**config.mk**
```make
export PLATFORM = ihp-sg13g2
export DESIGN_NAME = alu_mul_booth_seq
export DESIGN_NICKNAME = d
export VERILOG_FILES = /design/src/rtl/alu_mul_booth_seq_pkg.sv /design/src/rtl/alu_mul_booth_seq_booth_step.sv /design/src/rtl/alu_mul_booth_seq.sv
export SDC_FILE = /design/constraint.sdc
export NUM_CORES = 1
export LEC_CHECK = 0
export BUFFER_PORTS_ARGS = -buffer_cell sg13g2_buf_2
export CAP_MARGIN = 20
export CORE_AREA = 22 22 251 311
export CTS_BUF_LIST = sg13g2_buf_4 sg13g2_buf_8
export CTS_CLUSTER_SIZE = 6
export DETAILED_ROUTE_END_ITERATION = 8
export DIE_AREA = 0 0 273 333
export PLACE_DENSITY = 0.56
export SYNTH_ARGS = -nofsm -noshare
export SYNTH_HDL_FRONTEND = slang
export SYNTH_SLANG_ARGS = --single-unit
export TNS_END_PERCENT = 5
```
**constraint.sdc**
```tcl
create_clock -name clock -period 2.3 [get_ports clock]
set_clock_uncertainty 0.1 [all_clocks]
set_input_delay 0.46 -clock clock [delete_from_list [all_inputs] [get_ports clock]]
set_output_delay 0.46 -clock clock [all_outputs]
set_load 0.01 [all_outputs]
```
**src/rtl/alu_mul_booth_seq_pkg.sv**
```systemverilog
// Shared definitions for the sequential radix-2 Booth multiplier:
// FSM state encodings, default operand width and the Booth recoding helper.
package alu_mul_booth_seq_pkg;

  localparam int DEFAULT_DATA_WIDTH = 32;

  // Encoding 2'd3 is unused and recovers to IDLE.
  typedef enum logic [1:0] {
    ST_IDLE = 2'd0,
    ST_RUN  = 2'd1,
    ST_DONE = 2'd2
  } mul_state_t;

  typedef enum logic [1:0] {
    OP_NONE = 2'd0,
    OP_ADD  = 2'd1,
    OP_SUB  = 2'd2
  } booth_op_t;

  // Radix-2 Booth recoding of the multiplier bit pair {Q[0], q_m1}.
  function automatic booth_op_t booth_decode(input logic q0, input logic qm1);
    case ({q0, qm1})
      2'b01:   return OP_ADD;
      2'b10:   return OP_SUB;
      default: return OP_NONE;
    endcase
  endfunction

endpackage

```
**src/rtl/alu_mul_booth_seq_booth_step.sv**
```systemverilog
// One combinational radix-2 Booth step: conditional add/subtract of M into
// acc, then arithmetic right shift of {acc, Q, q_m1} by one bit.
module f_booth_step
  import alu_mul_booth_seq_pkg::*;
#(
  parameter int DATA_WIDTH = DEFAULT_DATA_WIDTH
) (
  input  logic signed [DATA_WIDTH:0]   acc,
  input  logic        [DATA_WIDTH-1:0] q,
  input  logic                         q_m1,
  input  logic signed [DATA_WIDTH:0]   m,
  output logic signed [DATA_WIDTH:0]   acc_next,
  output logic        [DATA_WIDTH-1:0] q_next,
  output logic                         q_m1_next
);

  booth_op_t                 op;
  logic signed [DATA_WIDTH:0] addend;
  logic signed [DATA_WIDTH:0] sum;
  logic                       carry_in;

  // Subtraction is ~M plus a carry-in of one; acc is N+1 bits so -M never overflows.
  always_comb begin
    op       = booth_decode(q[0], q_m1);
    addend   = '0;
    carry_in = 1'b0;
    case (op)
      OP_ADD: addend = m;
      OP_SUB: begin
        addend   = ~m;
        carry_in = 1'b1;
      end
      default: ;
    endcase
    sum       = acc + addend + {{DATA_WIDTH{1'b0}}, carry_in};
    acc_next  = {sum[DATA_WIDTH], sum[DATA_WIDTH:1]};
    q_next    = {sum[0], q[DATA_WIDTH-1:1]};
    q_m1_next = q[0];
  end

endmodule

```
**src/rtl/alu_mul_booth_seq.sv**
```systemverilog
// Iterative signed multiplier, one radix-2 Booth step per clock.
// start/busy/done handshake; Z holds the 2N-bit product until the next completion.
module alu_mul_booth_seq
  import alu_mul_booth_seq_pkg::*;
#(
  parameter int DATA_WIDTH = DEFAULT_DATA_WIDTH
) (
  input  logic                      clock,
  input  logic                      clear,
  input  logic                      start,
  input  logic [DATA_WIDTH-1:0]     A,
  input  logic [DATA_WIDTH-1:0]     B,
  output logic                      busy,
  output logic                      done,
  output logic [2*DATA_WIDTH-1:0]   Z
);

  localparam int            CW   = $clog2(DATA_WIDTH) + 1;
  localparam logic [CW-1:0] LAST = CW'(DATA_WIDTH - 1);

  mul_state_t state, state_next;
  logic       load, finish;

  logic [CW-1:0]              count;
  logic signed [DATA_WIDTH:0] m_reg, acc_reg, acc_step;
  logic [DATA_WIDTH-1:0]      q_reg, q_step;
  logic                       q_m1_reg, q_m1_step;

  f_booth_step #(.DATA_WIDTH(DATA_WIDTH)) u_step (
    .acc       (acc_reg),
    .q         (q_reg),
    .q_m1      (q_m1_reg),
    .m         (m_reg),
    .acc_next  (acc_step),
    .q_next    (q_step),
    .q_m1_next (q_m1_step)
  );

  // State register; clear wins over everything, abandoning any run in flight.
  always_ff @(posedge clock) begin
    if (!clear) state <= ST_IDLE;
    else        state <= state_next;
  end

  // Next state plus the load/finish strobes; start is only heard in IDLE or DONE.
  always_comb begin
    state_next = state;
    load       = 1'b0;
    finish     = 1'b0;
    case (state)
      ST_IDLE: begin
        if (start) begin
          state_next = ST_RUN;
          load       = 1'b1;
        end
      end
      ST_RUN: begin
        if (count == LAST) begin
          state_next = ST_DONE;
          finish     = 1'b1;
        end
      end
      ST_DONE: begin
        if (start) begin
          state_next = ST_RUN;
          load       = 1'b1;
        end else begin
          state_next = ST_IDLE;
        end
      end
      default: state_next = ST_IDLE;
    endcase
  end

  assign busy = (state == ST_RUN);
  assign done = (state == ST_DONE);

  // Step counter and result register; Z only moves on DONE entry or clear.
  always_ff @(posedge clock) begin
    if (!clear) begin
      count <= '0;
      Z     <= '0;
    end else begin
      if (load)                 count <= '0;
      else if (state == ST_RUN) count <= count + 1'b1;
      if (finish) Z <= {acc_step[DATA_WIDTH-1:0], q_step};
    end
  end

  // Working registers: loaded on an accepted start, advanced once per RUN cycle.
  always_ff @(posedge clock) begin
    if (load) begin
      m_reg    <= {A[DATA_WIDTH-1], A};
      acc_reg  <= '0;
      q_reg    <= B;
      q_m1_reg <= 1'b0;
    end else if (state == ST_RUN) begin
      acc_reg  <= acc_step;
      q_reg    <= q_step;
      q_m1_reg <= q_m1_step;
    end
  end

endmodule

```
# Word-level counts from Yosys, hierarchy flattened

Index checks and enable logic that the tools add are counted.

Register bits: 169
Word-level logic and storage cells: 39
Output and inout port bits: 66

Equal/unequal tests: 9
Bitwise logic cells: 2
Add/subtract/negate cells: 3
Mux-type cells: 13
Reductions and logical operators: 5

Operator list:

| operator                                                                 | count |
|---|---|
| 33-bit one-hot mux with 2 select lines                                   | 1 |
| 32-bit two-way mux                                                       | 2 |
| 33-bit by 1-bit adder with 33-bit output                                 | 1 |
| 33-bit adder                                                             | 1 |
| 32-bit inverter with 33-bit output                                       | 1 |
| 6-bit by 1-bit adder with 6-bit output (second input constant)           | 1 |
| 2-bit by 1-bit equality test with 1-bit output (second input constant)   | 3 |
| 2-bit equality test (second input constant)                              | 3 |
| 6-bit by 5-bit equality test with 1-bit output (second input constant)   | 1 |
| 1-bit two-way mux                                                        | 6 |
| 2-bit one-hot mux with 3 select lines                                    | 1 |
| 2-bit two-way mux                                                        | 2 |
| 2-bit one-hot mux with 2 select lines                                    | 1 |
| 2-bit OR reduction                                                       | 2 |
| 2-bit zero test                                                          | 1 |
| 2-bit by 1-bit inequality test with 1-bit output (second input constant) | 1 |
| 2-bit inequality test (second input constant)                            | 1 |
| 2-bit AND reduction                                                      | 1 |
| 2-bit nonzero test                                                       | 1 |
| 1-bit inverter                                                           | 1 |

# Logic depth before layout (Yosys ltp)

Gate-level depths: netlist of run 1.

Depth after elaboration: 8
Depth in mapped cells: 16

# By module

A second synthesis of run 1 with hierarchy kept.

Cell total of the unflattened synthesis: 1368
Area, all modules: 20169.8 µm²

By module, submodules not included:

| module            | area each (µm²) | cells each | instances |
|---|---|---|---|
| alu_mul_booth_seq | 13829.1         | 705        | 1 |
| f_booth_step      | 6340.6          | 663        | 1 |

# Least setup slack after synthesis of run 1

Ideal clock, no wire load.

Kind: register to register
From: register q_m1_reg
To: register Z[63]
Buffers on the path: 4
Stages on the path, launching flop included: 16
Clock period less this slack: 2175 ps
Slack: 125 ps
Arrival time: 1941 ps
Setup time: 134 ps
Cells stage by stage: dfrbpq_1 > nand2b_1 > buf_2 > mux2_2 > and4_1 > a221oi_1 > or2_1 > buf_8 > a221oi_1 > buf_4 > o21ai_1 > a21o_2 > buf_8 > a22oi_1 > nor3_1 > nor4_2

Cells in the longest elaborated chain, start to end: 6
Elaborated cells on any way between the ends: 9
Those cells by class: 2 x add/sub; 4 x eq/ne; 3 x mux

Ends and longest elaborated chain:

| what                                                                                         | line                               | RTL |
|---|---|---|
| start, declared                                                                              | alu_mul_booth_seq.sv:27            | `logic q_m1_reg, q_m1_step;` |
| start signal, assigned                                                                       | alu_mul_booth_seq.sv:100           | `q_m1_reg <= q_m1_step;` |
| 2-bit equality test / 2-bit by 1-bit equality test with 1-bit output (equally long branches) | alu_mul_booth_seq_pkg.sv:22        | `case ({q0, qm1})` |
| 2-bit one-hot mux with 2 select lines *                                                      | alu_mul_booth_seq_pkg.sv:22        |  |
| 2-bit equality test / 2-bit by 1-bit equality test with 1-bit output (equally long branches) | alu_mul_booth_seq_booth_step.sv:27 | `case (op)` |
| 33-bit one-hot mux with 2 select lines                                                       | alu_mul_booth_seq_booth_step.sv:27 |  |
| 33-bit adder                                                                                 | alu_mul_booth_seq_booth_step.sv:35 | `sum = acc + addend + {{DATA_WIDTH{1'b0}}, carry_in};` |
| 33-bit by 1-bit adder with 33-bit output *                                                   | alu_mul_booth_seq_booth_step.sv:35 |  |
| end signal, assigned                                                                         | alu_mul_booth_seq.sv:86            | `if (finish) Z <= {acc_step[DATA_WIDTH-1:0], q_step};` |
| end, declared                                                                                | alu_mul_booth_seq.sv:15            | `output logic [2*DATA_WIDTH-1:0] Z` |

Every way passes the cells marked *; elsewhere a longest branch is shown, timed or not.
A chain may end at the register's enable or synchronous reset.

# Worst setup path after layout of run 1

From: register q_m1_reg
To: register acc_reg[28]

Cells in the longest elaborated chain, start to end: 6
Elaborated cells on any way between the ends: 9
Those cells by class: 2 x add/sub; 4 x eq/ne; 3 x mux

Ends and longest elaborated chain:

| what                                                                                         | line                               | RTL |
|---|---|---|
| 2-bit equality test / 2-bit by 1-bit equality test with 1-bit output (equally long branches) | alu_mul_booth_seq_pkg.sv:22        |  |
| 2-bit one-hot mux with 2 select lines *                                                      | alu_mul_booth_seq_pkg.sv:22        |  |
| 2-bit equality test / 2-bit by 1-bit equality test with 1-bit output (equally long branches) | alu_mul_booth_seq_booth_step.sv:27 |  |
| 33-bit one-hot mux with 2 select lines                                                       | alu_mul_booth_seq_booth_step.sv:27 |  |
| 33-bit adder                                                                                 | alu_mul_booth_seq_booth_step.sv:35 |  |
| 33-bit by 1-bit adder with 33-bit output *                                                   | alu_mul_booth_seq_booth_step.sv:35 |  |
| end signal, assigned                                                                         | alu_mul_booth_seq.sv:98            | `acc_reg <= acc_step;` |
| end, declared                                                                                | alu_mul_booth_seq.sv:25            | `logic signed [DATA_WIDTH:0] m_reg, acc_reg, acc_step;` |

Marked as above.

==> impl_metrics.csv, run 1 <==
group,metric,value,unit
timing,max_freq,442,MHz
flow_run,maxCapViolCount,0,
timing,final.min_clock_period,2.26,ns
clocking,htree_levels,5,
timing,rsz0062_at_grt,"true",
finish,largest_reg_flops,64,
synth,synth-main-ff-cell,"dfrbpq_1",
timing,period_share,0.983,
global_route,top_usage_layer,"Metal2",
finish,fillers,4397,
hold_path,hp-class,"reg2reg",
die,die_area,90900,sq um
critical_path,startpoint_type,"flop",
finish,final_common_cell,"nand2_1",
synth,synth_top_cell_area_share,0.425,
critical_path,crit_type,"reg2reg",
timing,finalSetupViolCount,0,
placement,dp_cells,1717,
critical_path,required,2.39,ns
global_route,metal4_usage,0.00118,
finish,stdcell_area,23500,sq um
finish,final_cell_mix,"nand2_1 (208), buf_1 (170), tiehi (169), dfrbpq_1 (164), o21ai_1 (151)",
routing,drt-initial-drc-count,455,
critical_path,end_kind,"flop",
synth,netlist_instances,1357,
global_route,grt_pass1_wl,69.5,mm
synth,syn_area_per_cell,14.4,sq um
clocking,clock_path_buffers,3,
synth,yosysWarnings,1,
global_route,use_metal3,0.102,
critical_path,crit_chain,"nand2b_2, buf_8, mux2_2, and4_1, a221oi_1, or2_1, a221oi_1, buf_4, buf_8, o21ai_1, buf_2, o21ai_1, buf_4, nand2_2, a221oi_1, o21ai_1",
clocking,clock_latency,0.32,ns
global_route,grt_max_degree,17,
critical_path,cpMaxStageDelayCell,"dfrbpq_2",
die,rows,76,
pwr,p_int,7.37,mW
pwr,combPwrFrac,0.283,
die,start_util,0.297,
outcome,status,"complete, but fails checks",
critical_path,critPathMaxStageDelay,0.21,ns
timing,fin_hold_ws,0.191,ns
die,core,65600,sq um
routing,via_per_inst,5.70,
synth,synth.distinct_cells,38,
timing,drv_fanout,1,
timing,final_hold_viol_count,0,
finish,finalNetCount,1843,
pwr,switchingPower,2.99,mW
timing,slew_viol_final,0,
critical_path,arrival,2.35,ns
pwr,clkPwrFrac,0.241,
synth,synth_top_area_cell,"dfrbpq_1",
placement,dp_hpwl,36.8,mm
synth,ys_ff_latch,169,
pwr,power_leakage,2710,nW
critical_path,path_max_fanout,8,
finish,largest-register,"Z",
global_route,antenna_found_initial,0,
timing,maxSlewHeadroom,0.822,
synth,syn_area,19500,sq um
clocking,cts-root-buf,"buf_8",
pwr,power_frac_seq,0.476,
global_route,grt.overflow.total,0,
pwr,powerDensity,440,nW/um^2
routing,remaining_drc_errors,0,
placement,place_area,22100,sq um
placement,place_congestion,0.528,
finish,layout.cells.non_filler,1783,
finish,syn_to_final_growth,20.8,%
timing,worst_slew_pin_slew,0.447,ns
global_route,grt_pass1_vias,10300,
die,pin_count,133,
routing,antenna_left,0,
placement,portBuffers,132,
finish,utilization,0.359,
outcome,violations,"max-fanout violations",
clocking,cts_hold_buf,0,
synth,synthTopCellsByArea,"dfrbpq_1 (42%), nand2_1 (7.8%), o21ai_1 (7.0%)",
finish,antenna_cells,0,
routing,first_pass_iters,5,
pwr,swShare,0.288,
pwr,vdd_ir_drop_max,10.7,mV
clocking,clkTransAtPathRegs,0.03,ns
clocking,cts_tree,"built",
global_route,grtUsagemetal2,0.168,
clocking,numCtsBuffers,49,
die,taps,0,
die,die_w,273,um
synth,seq_area_frac_synth,0.425,
global_route,grt_usage,0.0662,
die,die_h,333,um
routing,wl,45.6,mm
routing,vias,10200,
finish,drive_gt1_frac,0.133,
clocking,cts_num_sinks,169,
routing,avgRoutedWirePerCell,25.6,um
==> power by group through the flow <==
stage / Combinational, mW / Sequential, mW / Clock (mW)
final: 2.93 / 4.93 / 2.50
after CTS: 2.85 / 4.93 / 2.55
after detailed placement: 2.83 / 4.96 / 0
after global placement: 2.80 / 4.95 / 0
after floorplan: 2.42 / 4.65 / 0
after global routing: 3.25 / 4.99 / 2.68
==> through the flow <==
stage / setup TNS [ns] / power (mW) / worst slack [ns]
6_report: 0 / 10.4 / 0.0395
3_3_place_gp: -0.0269 / 7.75 / -0.0204
3_5_place_dp: -0.0860 / 7.79 / -0.0273
2_1_floorplan: 0 / 7.07 / 0.125
5_1_grt: -0.967 / 10.9 / -0.147
4_1_cts: -0.00902 / 10.3 / -0.00902
==> metal layers <==
layer | vias up | wire length (um)
Metal2 | 4583 | 25100
Metal3 | 207 | 19300
Metal5 | - | 1
Metal4 | 2 | 1230
Metal1 | 5372 | -
==> cells by family (layout without fill, tap and decap cells) <==
family	count (synthesis)	in the layout	share of synthesized area
multiplexers	37	37	0.0345
XOR/XNOR	65	65	0.0484
AO/OA/AOI/OAI	353	353	0.176
other	1	169	0.000372
AND/OR/NAND/NOR	565	565	0.241
buffers and inverters	167	425	0.0747
flip-flops	169	169	0.425
==> critical path: cells and delay by family (launching register included) <==
kind / cells / cell delay, ns
AND/OR/NAND/NOR: 4 / 0.46
multiplexers: 1 / 0.10
buffers and inverters: 5 / 0.55
flip-flops: 1 / 0.21
AO/OA/AOI/OAI: 6 / 0.68
==> Yosys cell counts (2+ instances only) <==
master,n
o21ai_1,151
nor2b_1,40
inv_2,2
nand2_1,209
nor2_1,94
buf_8,11
nand3_1,28
dfrbpq_1,169
inv_1,33
nand4_1,11
nor3_1,30
or2_1,11
and4_1,3
mux2_1,36
and3_1,4
nand3b_1,3
nor4_1,4
buf_4,9
and2_1,67
a221oi_1,19
buf_1,100
xnor2_1,51
a21o_1,13
a21oi_1,133
buf_2,11
xor2_1,14
nand2b_1,49
or3_1,5
nor2b_2,3
nor4_2,2
a22oi_1,35
==> final timing paths <==
check / start / to / slack (ns) / depth (start not counted)
min reg2reg: Z[60]$_SDFFE_PN0P_ / Z[60]$_SDFFE_PN0P_ / 0.19 / 2
min: Z[60]$_SDFFE_PN0P_ / Z[60]$_SDFFE_PN0P_ / 0.19 / 2
max: q_m1_reg$_SDFFE_PP0P_ / acc_reg[28]$_SDFFE_PP0P_ / 0.04 / 16
max reg2reg: q_m1_reg$_SDFFE_PP0P_ / acc_reg[28]$_SDFFE_PP0P_ / 0.04 / 16
==> timing repair <==
action	4_1_cts	5_1_grt
setup buffers	1	7
gates resized for setup	2	29
pin swaps	0	22
endpoints found under the setup margin	5	36
==> area by class of cell <==
class / count / area [sq um] / area share
clock inverters: 9 / 49.0 / 0.00208
repair buffers: 332 / 2830 / 0.120
flip-flops and latches: 169 / 8290 / 0.352
clock buffers: 49 / 1160 / 0.0491
multi-input cells: 1020 / 9810 / 0.417
tie cells: 169 / 1230 / 0.0521
inverters: 35 / 194 / 0.00825
No activity file was read; power rests on OpenSTA's default activity.
==> run 2, diff against run 1 <==
--- a/config.mk
+++ b/config.mk
@@ -12,7 +12,7 @@
 export CTS_CLUSTER_SIZE = 6
 export DETAILED_ROUTE_END_ITERATION = 8
 export DIE_AREA = 0 0 273 333
-export PLACE_DENSITY = 0.56
+export PLACE_DENSITY_LB_ADDON = 0.2
 export SYNTH_ARGS = -nofsm -noshare
 export SYNTH_HDL_FRONTEND = slang
 export SYNTH_SLANG_ARGS = --single-unit
==> run 2 against run 1 <==
Register-to-register slack lost 0.03 ns. Largest power group unchanged. The flow still finishes with violations (max-fanout violations). Sequential share of layout area shrank 0.48 points. Total power grew 0.94%. Design area grew 1.3%.
==> impl_metrics.csv, run 2 (synthesis results as in run 1) <==
group,metric,value,unit
finish,stdcell_area,23900,sq um
pwr,p_int,7.46,mW
critical_path,arrival,2.38,ns
die,core,65600,sq um
routing,wl_metal3,20.4,mm
timing,maxSlewHeadroom,0.807,
die,rows,76,
routing,wl,46.7,mm
placement,portBuffers,132,
clocking,clock_latency,0.32,ns
timing,drv_fanout,1,
timing,fin_tns_setup,0,ns
finish,syn_to_final_growth,22.4,%
timing,worst_slew_pin_slew,0.483,ns
placement,dp_hpwl,37.3,mm
finish,final_common_cell,"nand2_1",
flow_run,maxCapViolCount,0,
routing,antenna_left,0,
global_route,antenna_found_initial,0,
critical_path,startpoint_type,"flop",
pwr,switchingPower,3.00,mW
die,start_util,0.297,
finish,antenna_cells,0,
finish,largest_reg_flops,64,
die,die_h,333,um
critical_path,crit_type,"reg2reg",
critical_path,required,2.39,ns
placement,place_congestion,0.521,
routing,drt-initial-drc-count,422,
pwr,power_frac_seq,0.468,
pwr,vdd_ir_drop_max,5.27,mV
hold_path,hp-class,"reg2reg",
routing,first_pass_iters,4,
die,pin_count,133,
pwr,power_leakage,2700,nW
timing,slew_viol_final,0,
timing,final.min_clock_period,2.29,ns
clocking,clock_path_buffers,3,
finish,multi_input_area,9820,sq um
finish,fillers,4371,
global_route,grt_max_degree,17,
pwr,combPwrFrac,0.291,
routing,remaining_drc_errors,0,
global_route,grt_pass1_wl,72.0,mm
clocking,clkTransAtPathRegs,0.04,ns
timing,final_hold_viol_count,0,
placement,place_area,22400,sq um
clocking,numCtsBuffers,49,
die,taps,0,
finish,utilization,0.363,
timing,finalSetupViolCount,0,
pwr,powerDensity,438,nW/um^2
finish,final_cell_mix,"nand2_1 (207), buf_1 (190), tiehi (169), dfrbpq_1 (167), buf_2 (160)",
clocking,cts_num_sinks,169,
clocking,cts-root-buf,"buf_8",
pwr,clkPwrFrac,0.241,
timing,fin_hold_ws,0.187,ns
finish,largest-register,"Z",
outcome,violations,"max-fanout violations",
routing,wirelength_metal2,25.1,mm
clocking,htree_levels,5,
finish,finalNetCount,1875,
finish,register_area,8280,sq um
pwr,swShare,0.286,
global_route,grt_pass1_vias,10600,
routing,avgRoutedWirePerCell,25.7,um
routing,via_per_inst,5.61,
finish,drive_gt1_frac,0.137,
critical_path,end_kind,"flop",
routing,wl_metal4,1.07,mm
timing,rsz0062_at_grt,"true",
timing,period_share,0.996,
die,die_w,273,um
routing,vias,10200,
timing,max_freq,437,MHz
critical_path,path_max_fanout,5,
global_route,grt_usage,0.0688,
outcome,status,"complete, but fails checks",
die,die_area,90900,sq um
global_route,grt.overflow.total,0,
clocking,cts_tree,"built",
==> run 2: changes by cell type in the layout (fill, tap and decap cells not counted), moves of 2 or more <==
cell	before	now
buf_1	170	190
buf_2	148	160
buf_4	9	6
dfrbpq_1	164	167
dfrbpq_2	5	2
buf_8	54	56
==> run 2: repair_timing <==
item                                    in CTS  in global routing
setup buffers                                6                  6
hold buffers                                 0                  0
gates resized for setup                     16                 23
pin swaps                                    8                 23
endpoints found under the setup margin      21                 42
==> run 2: power by group through the flow <==
stage / combinational (mW) / sequential [mW] / clock (mW)
floorplan: 2.42 / 4.65 / 0
global placement: 2.92 / 4.92 / 0
detailed placement: 2.94 / 4.93 / 0
CTS: 3.00 / 4.89 / 2.58
global route: 3.42 / 4.95 / 2.73
finish: 3.05 / 4.89 / 2.52
==> run 2: layer usage <==
| layer | up-vias | share of wire | global-route usage |
|---|---|---|---|
| Metal5 | - | 0.00084 | 0 |
| Metal2 | 4554 | 0.54 | 0.171 |
| Metal4 | 2 | 0.023 | 0 |
| Metal3 | 188 | 0.44 | 0.110 |
| Metal1 | 5430 | - | - |
==> run 2: metrics by stage <==
stage | instances | total power [mW] | worst slack (ns)
2_1_floorplan | 1525 | 7.07 | 0.125
3_3_place_gp | 1745 | 7.84 | -0.205
3_5_place_dp | 1745 | 7.87 | -0.197
4_1_cts | 1809 | 10.5 | -0.00104
5_1_grt | 1815 | 11.1 | -0.193
6_report | 1815 | 10.5 | 0.00937
==> run 2: cell type report <==
cell class                      instances  share of cell area
Tie cell                              169              0.0514
Clock inverter                          9             0.00205
Sequential cell                       169               0.347
Multi-Input combinational cell       1020               0.412
Inverter                               35             0.00814
Timing Repair Buffer                  364               0.131
Clock buffer                           49              0.0484
==> run 2: critical path, stage by stage (launching register included) <==
cell      delay [ns]
dfrbpq_2        0.21
buf_1           0.08
buf_1           0.07
nor2b_2         0.11
and2_1          0.12
a22oi_1         0.10
a221oi_1        0.22
or2_1           0.14
a221oi_1        0.08
buf_2           0.12
buf_2           0.10
o21ai_1         0.13
nand4_1         0.19
buf_1           0.12
nand2_1         0.05
nand3b_1        0.14
nand3_1         0.07
==> run 2: final timing paths <==
path	from	end	slack (ns)	depth (start not counted)
min	acc_reg[24]$_SDFFE_PP0P_	acc_reg[24]$_SDFFE_PP0P_	0.19	2
min reg2reg	acc_reg[24]$_SDFFE_PP0P_	acc_reg[24]$_SDFFE_PP0P_	0.19	2
max	q_reg[0]$_DFFE_PP_	Z[56]$_SDFFE_PN0P_	0.009	16
max reg2reg	q_reg[0]$_DFFE_PP_	Z[56]$_SDFFE_PN0P_	0.009	16
==> run 3, diff against run 2 <==
--- a/config.mk
+++ b/config.mk
@@ -5,13 +5,16 @@
 export SDC_FILE = /design/constraint.sdc
 export NUM_CORES = 1
 export LEC_CHECK = 0
+export ABC_AREA = 1
 export BUFFER_PORTS_ARGS = -buffer_cell sg13g2_buf_2
 export CAP_MARGIN = 20
-export CORE_AREA = 22 22 251 311
+export CELL_PAD_IN_SITES_DETAIL_PLACEMENT = 2
+export CELL_PAD_IN_SITES_GLOBAL_PLACEMENT = 2
+export CORE_AREA = 22 22 226 280
 export CTS_BUF_LIST = sg13g2_buf_4 sg13g2_buf_8
 export CTS_CLUSTER_SIZE = 6
 export DETAILED_ROUTE_END_ITERATION = 8
-export DIE_AREA = 0 0 273 333
+export DIE_AREA = 0 0 248 302
 export PLACE_DENSITY_LB_ADDON = 0.2
 export SYNTH_ARGS = -nofsm -noshare
 export SYNTH_HDL_FRONTEND = slang
==> run 3 against run 2 <==
The flow finishes with violations (max-fanout violations, negative setup slack). First-iteration DRC count down 51%. Total power decreased by 13%. Synthesized cell count down 28%. Synthesized area decreased by 21%. Non-clock buffer count decreased by 35. Critical endpoint is now Z[59]$_SDFFE_PN0P_.
==> impl_metrics.csv, run 3 <==
group,metric,value,unit
outcome,status,"complete, but fails checks",
outcome,violations,"max-fanout violations, negative setup slack",
clocking,cts_num_sinks,169,
critical_path,critPathMaxStageDelay,0.21,ns
global_route,grt_usage,0.0707,
critical_path,regToRegStartpoint,"q_m1_reg$_SDFFE_PP0P_",
global_route,grt_pass1_vias,8768,
routing,wl,39.0,mm
routing,first_pass_iters,4,
clocking,clkTransAtPathRegs,0.03,ns
timing,finalSetupViolCount,32,
clocking,cts-root-buf,"buf_8",
die,rows,68,
synth,synthTopCellsByArea,"dfrbpq_1 (54%), o21ai_1 (9.6%), nand2_1 (7.9%)",
pwr,powerDensity,451,nW/um^2
finish,fillers,3650,
timing,period_share,1.16,
die,die_area,74900,sq um
synth,yosysWarnings,1,
die,die_w,248,um
die,core,52300,sq um
finish,register_area,8280,sq um
synth,syn_area,15400,sq um
clocking,cts_tree,"built",
pwr,vdd_ir_drop_max,10.6,mV
clocking,clock_latency,0.31,ns
die,die_h,302,um
critical_path,arrival,2.75,ns
synth,synth-main-ff-cell,"dfrbpq_1",
finish,antenna_cells,0,
timing,final.min_clock_period,2.66,ns
placement,portBuffers,132,
hold_path,worstHoldPathCells,2,
timing,fin_ws,-0.362,ns
placement,dp_hpwl,30.2,mm
synth,ys_ff_latch,169,
global_route,grt_max_degree,17,
routing,via_per_inst,5.09,
finish,stdcell_area,20200,sq um
finish,layout.cells.non_filler,1485,
critical_path,crit_type,"reg2reg",
routing,remaining_drc_errors,0,
finish,syn_to_final_growth,31.2,%
routing,vias,7556,
timing,maxSlewHeadroom,0.895,
placement,place_area,18600,sq um
placement,dp_cells,1389,
clocking,clock_path_buffers,3,
synth,yosysMostFrequentCell,"dfrbpq_1",
timing,max_freq,376,MHz
global_route,antenna_found_initial,0,
hold_path,min_to,"count[3]$_SDFFE_PP0P_",
global_route,grt_pass1_wl,60.5,mm
finish,final_common_cell,"buf_1",
die,pin_count,133,
finish,largest-register,"Z",
critical_path,cp_common_cell,"nand2_2",
timing,worst_slew_pin_slew,0.263,ns
critical_path,crit_family,"simple AND/OR/NAND/NOR gates",
critical_path,path_max_fanout,5,
timing,fin_tns_setup,-7.67,ns
critical_path,startpoint_type,"flop",
critical_path,end_kind,"flop",
finish,drive_gt1_frac,0.185,
timing,drv_fanout,1,
die,taps,0,
critical_path,ff2ff_path_depth,32,
placement,place_congestion,0.522,
clocking,htree_levels,5,
synth,synth_top_cell_area_share,0.537,
routing,avgRoutedWirePerCell,26.2,um
timing,final_hold_viol_count,0,
critical_path,r2r_end,"Z[59]$_SDFFE_PN0P_",
critical_path,critPathBufInv,4,
die,start_util,0.295,
synth,synth.distinct_cells,28,
timing,rsz0062_at_grt,"true",
flow_run,maxCapViolCount,0,
pwr,power_leakage,2060,nW
finish,multi_input_area,6280,sq um
synth,seq_area_frac_synth,0.537,
hold_path,min_from,"count[3]$_SDFFE_PP0P_",
critical_path,reg2reg_slack,-0.36,ns
clocking,numCtsBuffers,49,
routing,antenna_left,0,
timing,slew_viol_final,0,
finish,largest_reg_flops,64,
routing,drt-initial-drc-count,208,
finish,finalNetCount,1544,
pwr,total_power,9.14,mW
synth,syn_area_per_cell,15.7,sq um
critical_path,required,2.39,ns
synth,netlist_instances,981,
global_route,grt.overflow.total,0,
hold_path,hp-class,"reg2reg",
critical_path,cpMaxStageDelayCell,"dfrbpq_2",
synth,synth_top_area_cell,"dfrbpq_1",
finish,final_cell_mix,"buf_1 (178), tiehi (169), dfrbpq_1 (167), o21ai_1 (163), nand2_1 (153)",
synth,netlist_top_cells_count,"dfrbpq_1 (169), nand2_1 (168), o21ai_1 (163)",
-- run 3: cell types whose count changed in the layout (fill, tap and decap cells not counted), sizes merged, moves of 37 or more --
cell / change
a21oi: -49
and2: -57
inv: +69
nor2: -50
nor2b: -37
xnor2: -37
-- run 3: cell families (layout without fill, tap and decap cells) --
logic type / count (synthesis) / count (layout) / share of synthesized area
buffers and inverters: 155 / 491 / 0.0621
other: 1 / 169 / 0.000470
XOR/XNOR: 33 / 33 / 0.0310
AND/OR/NAND/NOR: 310 / 310 / 0.163
AO/OA/AOI/OAI: 283 / 283 / 0.172
flip-flops: 169 / 169 / 0.537
multiplexers: 30 / 30 / 0.0353
-- run 3: worst reg2reg max path: cells and delay by family, from the launching register on --
kind | cells | stage delay (ns)
simple gates | 24 | 1.44
buf+inv | 4 | 0.34
xor+xnor | 2 | 0.31
flops | 1 | 0.21
compound gates | 2 | 0.17
-- run 3: how the worst max path moves through the flow --
stage | slack, ns | depth (start not counted) | to | start
after global placement | -0.21 | 35 | Z[62]$_SDFFE_PN0P_ | q_m1_reg$_SDFFE_PP0P_
after floorplan | -0.14 | 35 | Z[62]$_SDFFE_PN0P_ | q_reg[0]$_DFFE_PP_
final | -0.36 | 32 | Z[59]$_SDFFE_PN0P_ | q_m1_reg$_SDFFE_PP0P_
after global routing | -0.66 | 34 | Z[63]$_SDFFE_PN0P_ | q_m1_reg$_SDFFE_PP0P_
after CTS | -0.28 | 36 | Z[62]$_SDFFE_PN0P_ | q_reg[0]$_DFFE_PP_
after detailed placement | -0.34 | 35 | Z[62]$_SDFFE_PN0P_ | q_m1_reg$_SDFFE_PP0P_
-- run 3: layout make-up --
cell class,count,share of cell area
inverter,103,0.0288
sequential,169,0.409
multi-input combinational,656,0.310
timing repair buffer,329,0.132
clock inverter,10,0.00269
clock buffer,49,0.0571
tie,169,0.0606
-- run 3: repair_timing --
action,CTS,global route
setup buffers,45,8
gates resized for setup,10,29
pin swaps,6,22
endpoints found under the setup margin,28,50
hold buffers,0,0
-- run 3: power by group --
| part | internal (mW) | total (mW) | switching, mW |
|---|---|---|---|
| registers | 4.49 | 4.67 | 0.177 |
| logic | 0.791 | 1.97 | 1.18 |
| clock network | 1.57 | 2.50 | 0.929 |
-- run 3: routing by layer --
metal / up-vias / GRT usage / wire length, um
Metal4: 0 / 0 / 242
Metal3: 37 / 0.106 / 16100
Metal2: 3326 / 0.185 / 22600
Metal1: 4193 / - / -
Metal5: - / 0 / 0
-- run 3: per-stage QoR --
| step | worst slack, ns | hold WS (ns) | utilization |
|---|---|---|---|
| after CTS | -0.282 | 0.192 | 0.386 |
| after global placement | -0.208 | 0.175 | 0.356 |
| after floorplan | -0.144 | 0.165 | - |
| after global routing | -0.664 | 0.183 | 0.387 |
| final | -0.362 | 0.192 | 0.387 |
| after detailed placement | -0.338 | 0.192 | 0.356 |
